<file path="config.mk">
export PLATFORM = asap7
export DESIGN_NAME = mc_control_p
export DESIGN_NICKNAME = d
export VERILOG_FILES = /design/src/rtl/mc_control_p.sv
export SDC_FILE = /design/constraint.sdc
export NUM_CORES = 1
export LEC_CHECK = 0
export ABC_AREA = 1
export BUFFER_PORTS_ARGS = -buffer_cell BUFx2_ASAP7_75t_R
export CAP_MARGIN = 20
export CELL_PAD_IN_SITES_DETAIL_PLACEMENT = 1
export CELL_PAD_IN_SITES_GLOBAL_PLACEMENT = 1
export CORE_UTILIZATION = 32
export CORNER = TC
export CTS_CLUSTER_DIAMETER = 50
export DETAILED_ROUTE_END_ITERATION = 10
export GPL_TIMING_DRIVEN = 0
export PLACE_DENSITY = 0.93
export SLEW_MARGIN = 25
export SYNTH_ARGS = -nofsm -noshare
export SYNTH_HDL_FRONTEND = slang
export SYNTH_SLANG_ARGS = --single-unit
export TNS_END_PERCENT = 20
</file>
<file path="constraint.sdc">
# times in ps, capacitances in fF
create_clock -name clk -period 294 [get_ports clk]
set_input_delay 44.1 -clock clk [delete_from_list [all_inputs] [get_ports clk]]
set_output_delay 44.1 -clock clk [all_outputs]
set_load 2 [all_outputs]
</file>
<file path="src/rtl/mc_control_p.sv">
// mc_control_p: multi-cycle MIPS control FSM with a variable-latency memory
// handshake, stall timeout and sticky fault status.
//
// Optional feature macro: MCCTL_TRAP_EN
//   defined   - illegal instructions and memory timeouts enter TRAP (4'd15),
//               which drives every strobe low and holds until reset.
//   undefined - illegal instructions act as NOPs, a timeout abandons the access
//               and returns to FETCH; illegal_o is tied low.
//
// Ports:
//   clk, reset      clock, asynchronous active-high reset
//   ir_i            instruction register contents
//   zero_i          ALU zero flag (branch condition is resolved in the datapath)
//   mem_ready_i     memory completes the current read/write this cycle
//   pc_write_o, pc_write_cond_o, branch_ne_o, pc_source_o   PC update control
//   iord_o, mem_read_o, mem_write_o, ir_write_o              memory / IR control
//   reg_dst_o, mem_to_reg_o, reg_write_o                     register file control
//   alu_src_a_o, alu_src_b_o, imm_zext_o, alu_ctrl_o         ALU control
//   state_o         current state (debug)
//   mem_fault_o     sticky memory timeout flag
//   illegal_o       sticky undecodable-instruction flag
module mc_control_p #(
    parameter int unsigned TIMEOUT_W    = 8,
    parameter int unsigned WAIT_TIMEOUT = 0
) (
    input  logic        clk,
    input  logic        reset,
    input  logic [31:0] ir_i,
    input  logic        zero_i,
    input  logic        mem_ready_i,
    output logic        pc_write_o,
    output logic        pc_write_cond_o,
    output logic        branch_ne_o,
    output logic        iord_o,
    output logic        mem_read_o,
    output logic        mem_write_o,
    output logic        ir_write_o,
    output logic [1:0]  reg_dst_o,
    output logic [1:0]  mem_to_reg_o,
    output logic        reg_write_o,
    output logic        alu_src_a_o,
    output logic [1:0]  alu_src_b_o,
    output logic        imm_zext_o,
    output logic [1:0]  pc_source_o,
    output logic [3:0]  alu_ctrl_o,
    output logic [3:0]  state_o,
    output logic        mem_fault_o,
    output logic        illegal_o
);

    localparam logic [3:0] StFetch   = 4'd0;
    localparam logic [3:0] StDecode  = 4'd1;
    localparam logic [3:0] StMemAddr = 4'd2;
    localparam logic [3:0] StMemRd   = 4'd3;
    localparam logic [3:0] StMemWb   = 4'd4;
    localparam logic [3:0] StMemWr   = 4'd5;
    localparam logic [3:0] StRExec   = 4'd6;
    localparam logic [3:0] StRWb     = 4'd7;
    localparam logic [3:0] StBranch  = 4'd8;
    localparam logic [3:0] StJump    = 4'd9;
    localparam logic [3:0] StIExec   = 4'd10;
    localparam logic [3:0] StIWb     = 4'd11;
    localparam logic [3:0] StJal     = 4'd12;
    localparam logic [3:0] StJr      = 4'd13;
`ifdef MCCTL_TRAP_EN
    localparam logic [3:0] StTrap    = 4'd15;
    localparam logic [3:0] StFault   = StTrap;
`else
    // Faults fall back to FETCH: illegal op becomes a NOP, timeout retries.
    localparam logic [3:0] StFault   = StFetch;
`endif

    localparam logic [5:0] OpRtype = 6'h00, OpJ    = 6'h02, OpJal  = 6'h03;
    localparam logic [5:0] OpBeq   = 6'h04, OpBne  = 6'h05, OpAddi = 6'h08;
    localparam logic [5:0] OpAddiu = 6'h09, OpSlti = 6'h0a, OpAndi = 6'h0c;
    localparam logic [5:0] OpOri   = 6'h0d, OpLui  = 6'h0f, OpLw   = 6'h23;
    localparam logic [5:0] OpSw    = 6'h2b, FnJr   = 6'h08;

    localparam logic [3:0] AluAdd = 4'd0, AluSub = 4'd1, AluAnd = 4'd2, AluOr   = 4'd3;
    localparam logic [3:0] AluSlt = 4'd4, AluXor = 4'd5, AluNor = 4'd6, AluSltu = 4'd7;
    localparam logic [3:0] AluLui = 4'd8;

    logic [3:0]           state_q, state_d;
    logic [TIMEOUT_W-1:0] stall_q, stall_d;
    logic                 fault_q;
    logic                 waiting, timeout, illegal_hit;
    logic [5:0]           opcode, funct;
    logic                 r_legal, i_zext;
    logic [3:0]           r_alu, i_alu;
    logic                 pc_write_c, pc_write_cond_c, ir_write_c, reg_write_c, mem_write_c;
    logic                 unused_inputs;

    assign opcode        = ir_i[31:26];
    assign funct         = ir_i[5:0];
    assign unused_inputs = ^{zero_i, ir_i[25:6]};

    always_comb begin
        r_legal = 1'b1;
        r_alu   = AluAdd;
        case (funct)
            6'h20, 6'h21: r_alu = AluAdd;
            6'h22, 6'h23: r_alu = AluSub;
            6'h24:        r_alu = AluAnd;
            6'h25:        r_alu = AluOr;
            6'h26:        r_alu = AluXor;
            6'h27:        r_alu = AluNor;
            6'h2a:        r_alu = AluSlt;
            6'h2b:        r_alu = AluSltu;
            default:      r_legal = 1'b0;
        endcase
    end

    always_comb begin
        i_alu  = AluAdd;
        i_zext = 1'b0;
        case (opcode)
            OpSlti:  i_alu = AluSlt;
            OpAndi:  begin i_alu = AluAnd; i_zext = 1'b1; end
            OpOri:   begin i_alu = AluOr;  i_zext = 1'b1; end
            OpLui:   begin i_alu = AluLui; i_zext = 1'b1; end
            default: i_alu = AluAdd;
        endcase
    end

    // A ready arriving in the expiry cycle completes the access instead of faulting.
    assign waiting = (state_q == StFetch) || (state_q == StMemRd) || (state_q == StMemWr);
    assign timeout = waiting && !mem_ready_i && (WAIT_TIMEOUT != 0)
                     && (stall_q == TIMEOUT_W'(WAIT_TIMEOUT));

    always_comb begin
        state_d     = state_q;
        illegal_hit = 1'b0;
        case (state_q)
            StFetch:   if (mem_ready_i) state_d = StDecode;
            StDecode: begin
                case (opcode)
                    OpRtype:                                      state_d = (funct == FnJr) ? StJr : StRExec;
                    OpLw, OpSw:                                   state_d = StMemAddr;
                    OpBeq, OpBne:                                 state_d = StBranch;
                    OpAddi, OpAddiu, OpSlti, OpAndi, OpOri, OpLui: state_d = StIExec;
                    OpJ:                                          state_d = StJump;
                    OpJal:                                        state_d = StJal;
                    default:                                      illegal_hit = 1'b1;
                endcase
            end
            StRExec:   if (r_legal) state_d = StRWb; else illegal_hit = 1'b1;
            StMemAddr: state_d = (opcode == OpSw) ? StMemWr : StMemRd;
            StMemRd:   if (mem_ready_i) state_d = StMemWb;
            StMemWr:   if (mem_ready_i) state_d = StFetch;
            StIExec:   state_d = StIWb;
`ifdef MCCTL_TRAP_EN
            StTrap:    state_d = StTrap;
`endif
            default:   state_d = StFetch;
        endcase
        if (illegal_hit || timeout) state_d = StFault;
    end

    // A FETCH retry keeps the same state, so the timeout itself also clears the count.
    always_comb begin
        if ((state_d != state_q) || timeout) begin
            stall_d = '0;
        end else if (waiting && !mem_ready_i) begin
            stall_d = stall_q + TIMEOUT_W'(1);
        end else begin
            stall_d = stall_q;
        end
    end

    always_ff @(posedge clk or posedge reset) begin
        if (reset) begin
            state_q <= StFetch;
            stall_q <= '0;
            fault_q <= 1'b0;
        end else begin
            state_q <= state_d;
            stall_q <= stall_d;
            fault_q <= fault_q | timeout;
        end
    end

`ifdef MCCTL_TRAP_EN
    logic illegal_q;
    always_ff @(posedge clk or posedge reset) begin
        if (reset) illegal_q <= 1'b0;
        else       illegal_q <= illegal_q | illegal_hit;
    end
    assign illegal_o = illegal_q;
`else
    assign illegal_o = 1'b0;
`endif

    always_comb begin
        pc_write_c      = 1'b0;
        pc_write_cond_c = 1'b0;
        ir_write_c      = 1'b0;
        reg_write_c     = 1'b0;
        mem_write_c     = 1'b0;
        branch_ne_o     = 1'b0;
        iord_o          = 1'b0;
        mem_read_o      = 1'b0;
        reg_dst_o       = 2'b00;
        mem_to_reg_o    = 2'b00;
        alu_src_a_o     = 1'b0;
        alu_src_b_o     = 2'b00;
        imm_zext_o      = 1'b0;
        pc_source_o     = 2'b00;
        alu_ctrl_o      = AluAdd;
        case (state_q)
            StFetch: begin
                mem_read_o  = 1'b1;
                alu_src_b_o = 2'b01;
                ir_write_c  = mem_ready_i;
                pc_write_c  = mem_ready_i;
            end
            StDecode:  alu_src_b_o = 2'b11;
            StRExec: begin
                alu_src_a_o = 1'b1;
                alu_ctrl_o  = r_alu;
            end
            StRWb: begin
                reg_write_c = 1'b1;
                reg_dst_o   = 2'b01;
            end
            StMemAddr: begin
                alu_src_a_o = 1'b1;
                alu_src_b_o = 2'b10;
            end
            StMemRd: begin
                iord_o     = 1'b1;
                mem_read_o = 1'b1;
            end
            StMemWr: begin
                iord_o      = 1'b1;
                mem_write_c = 1'b1;
            end
            StMemWb: begin
                reg_write_c  = 1'b1;
                mem_to_reg_o = 2'b01;
            end
            StIExec: begin
                alu_src_a_o = 1'b1;
                alu_src_b_o = 2'b10;
                alu_ctrl_o  = i_alu;
                imm_zext_o  = i_zext;
            end
            StIWb:     reg_write_c = 1'b1;
            StBranch: begin
                alu_src_a_o     = 1'b1;
                alu_ctrl_o      = AluSub;
                pc_write_cond_c = 1'b1;
                pc_source_o     = 2'b01;
                branch_ne_o     = ir_i[26];
            end
            StJump: begin
                pc_write_c  = 1'b1;
                pc_source_o = 2'b10;
            end
            // Link register receives the current PC, already advanced to PC+4 by FETCH.
            StJal: begin
                pc_write_c   = 1'b1;
                pc_source_o  = 2'b10;
                reg_write_c  = 1'b1;
                reg_dst_o    = 2'b10;
                mem_to_reg_o = 2'b10;
            end
            StJr: begin
                pc_write_c  = 1'b1;
                pc_source_o = 2'b11;
            end
            default: ;
        endcase
    end

    // Architectural strobes are held low for the whole reset pulse.
    assign pc_write_o      = pc_write_c & ~reset;
    assign pc_write_cond_o = pc_write_cond_c & ~reset;
    assign ir_write_o      = ir_write_c & ~reset;
    assign reg_write_o     = reg_write_c & ~reset;
    assign mem_write_o     = mem_write_c & ~reset;
    assign state_o         = state_q;
    assign mem_fault_o     = fault_q;

endmodule

</file>
==> key figures <==
Pwr
  • Peak supply drop: 2.033 mV
  • Power, Total: 273.5 uW
  • Power density cells: 13,600 nW/um^2
  • Pleak: 18.21 nW

Clocking
  • Clock Tree Buf Depth: 2
  • Root Driver: BUFx2
  • Cts hold-fix bufs: 0
  • Clock latency on the worst-skew pair: 34 ps
  • Htree depth: 1
  • Clock slew at reported path FFs: 9 ps
  • CTS tree: done
  • Clk sinks: 4
  • TritonCTS Buffers: 3

Final layout
  • Design Area, Final: 20.11 um^2
  • Max FFs per register: 4
  • Finished Layout Cells: 244
  • Area growth from synthesis to layout: 41.14%
  • Final nets: 234
  • Ant. Diodes: 0
  • Layout cell share with drive strength beyond 1: 43.88%

STA
  • Slew margin rel.: 79.37%
  • RSZ-0062 raised after global routing: yes
  • Final hold vios: 0
  • Clk_skew: 1.203 ps
  • Minimum clock period: 287.9 ps
  • Max-slew violations: 0
  • Final period util: 97.92%
  • Setup violators final: 0
  • Actual slew at the worst max-slew pin: 66.01 ps
  • Fmax: 3474 MHz

Detailed routing
  • DR WL/cell: 1.500 um
  • Post-route ant nets: 0
  • Total vias in the final route: 1,340
  • Initial DRC Count: 21
  • Post-route DRC violation count: 0
  • Post-Route WL: 366 um
  • Vias per cell: 5.492
  • Drt first pass iters: 3

Worst setup path
  • WP data arrival: 244 ps
  • Startpoint Class: flop
  • CP Capture Type: output pin
  • Critical path class: reg -> out
  • CP Max Fanout: 4
  • Req. time, crit path: 250 ps

Hold path
  • Worst min path class: in -> async

Synth
  • Synth area leader: NAND2x1
  • Commonest register cell after synthesis: DFFASRHQNx1
  • Post-synthesis cell area: 14.25 um^2
  • Synth top area share: 14.74%
  • Number of synthesized register bits: 4
  • Ys async rst share: 100.0%
  • Post-Synthesis Cells: 143
  • Count leader, synth: NAND2x1
  • Most frequent cells after synthesis: NAND2x1, INVx1, NOR2x1, AND3x1, AND2x2
  • Sequential share of the synthesized area: 10.64%
  • Unique masters post-synth: 34
  • Synth top area cells: NAND2x1, DFFASRHQNx1, NOR2x1, AND3x1, INVx1
  • Total number of yosys warnings: 1
  • Synth Area per Inst: 0.09962 um^2

Run
  • Number of max-cap violations: 0

Global route
  • Gr usage total: 5.859%
  • Grt ovf: 0
  • Pin count of the biggest net entering global routing: 10
  • Vias in the first global route: 1,335
  • Global-route wire length before repair: 589 um

Floorplan
  • Row count: 24
  • Io pins: 64
  • Initial Util: 33.10%
  • Die Wd: 8.671 um
  • Core ar.: 43.04 um^2
  • Die height: 8.671 um
  • Die area: 75.19 um^2

Placed design
  • Hpwl dp: 309.1 um
  • DP Cell Count: 233
  • Port Buffers: 38
  • Post-Place Cell Area: 18.59 um^2
  • RD Place Congestion: 0.5104

Status
  • Status: complete, no violations
[final cells by class]
type / instances / area (um^2)
well taps: 48 / 1.400
fillers: 342 / 22.93
flip-flops and latches: 4 / 1.516
repair buffers: 46 / 3.543
inverters: 25 / 1.210
tie cells: 6 / 0.2624
multi-input cells: 103 / 10.98
clock buffers: 3 / 0.2187
plain buffers: 9 / 0.9769
[metrics by stage]
step,hold WS [ps],setup slack (ps),TNS (ps),utilization (%)
detailed placement,59.87,-6.890,-6.890,43.19
floorplan,38.35,17.29,0,-
CTS,24.49,0.8379,0,45.22
finish,23.85,6.106,0,46.71
global placement,59.29,-4.419,-4.419,43.19
global route,25.64,-1.557,-3.079,46.71
[cells in the final DEF (no fill, tap or decap), types with 2 or more instances in the layout]
| cell type | count |
|---|---|
| NOR2x2 | 2 |
| OA21x2 | 3 |
| TIEHIx1 | 4 |
| NOR3x1 | 3 |
| AND2x4 | 2 |
| AO32x1 | 4 |
| BUFx6f | 4 |
| NAND2x2 | 5 |
| BUFx3 | 9 |
| INVx1 | 22 |
| AND3x1 | 11 |
| TIELOx1 | 2 |
| AO21x1 | 7 |
| NAND2x1 | 22 |
| AOI21x1 | 4 |
| BUFx2 | 43 |
| AND2x2 | 9 |
| AOI211x1 | 2 |
| NOR2x1 | 13 |
| OAI21x1 | 5 |
| BUFx4f | 2 |
| DFFASRHQNx1 | 4 |
[cells by family after synthesis]
kind of cell	count (synthesis)	synth area share, %
AO/OA/AOI/OAI	29	23.64
AND/OR/NAND/NOR	74	50.15
flip-flops	4	10.64
buffers and inverters	34	14.94
other	2	0.6141
[what timing repair did]
action	CTS	global route
gates resized for setup	6	6
pin swaps	0	1
setup buffers	3	5
endpoints found under the setup margin	4	7
[final timing paths]
path | endpoint | from | cells past startpoint | slack [ps]
worst max-delay path | imm_zext_o | state_o[1] | 8 | 6
worst min-delay path | state_o[1] | reset | 2 | 24
worst max register to register | state_o[3] | state_o[1] | 9 | 8
worst min register to register | state_o[0] | state_o[0] | 4 | 96
max in group asynchronous | state_o[2] | reset | 2 | 255
min in group clk | state_o[1] | mem_ready_i | 5 | 61
[power breakdown]
part           total [mW]  internal (mW)  switching [mW]
registers          0.0245         0.0218         0.00264
logic               0.233          0.105           0.128
clock network      0.0161         0.0102         0.00590
total               0.274          0.137           0.136
[worst max-delay path, stage by stage (launching register included)]
cell         delay (ps)
DFFASRHQNx1          58
BUFx6f               24
INVx6                 9
NAND2x2               8
INVx2                10
AND3x4               28
AND5x2               33
AO21x1               19
BUFx3                19
[layer usage]
| metal | share of wire (%) | routed length [um] | vias to the layer above | global-route usage (%) |
|---|---|---|---|---|
| M4 | 7.7 | 28 | 18 | 1.243 |
| M2 | 38 | 140 | 690 | 12.24 |
| M7 | 0 | 0 | - | 0 |
| M6 | 0 | 0 | 0 | 0 |
| M1 | - | - | 564 | - |
| M5 | 3.8 | 14 | 0 | 2.149 |
| M3 | 50 | 182 | 68 | 12.51 |
No activity file was read; power rests on OpenSTA's default activity.
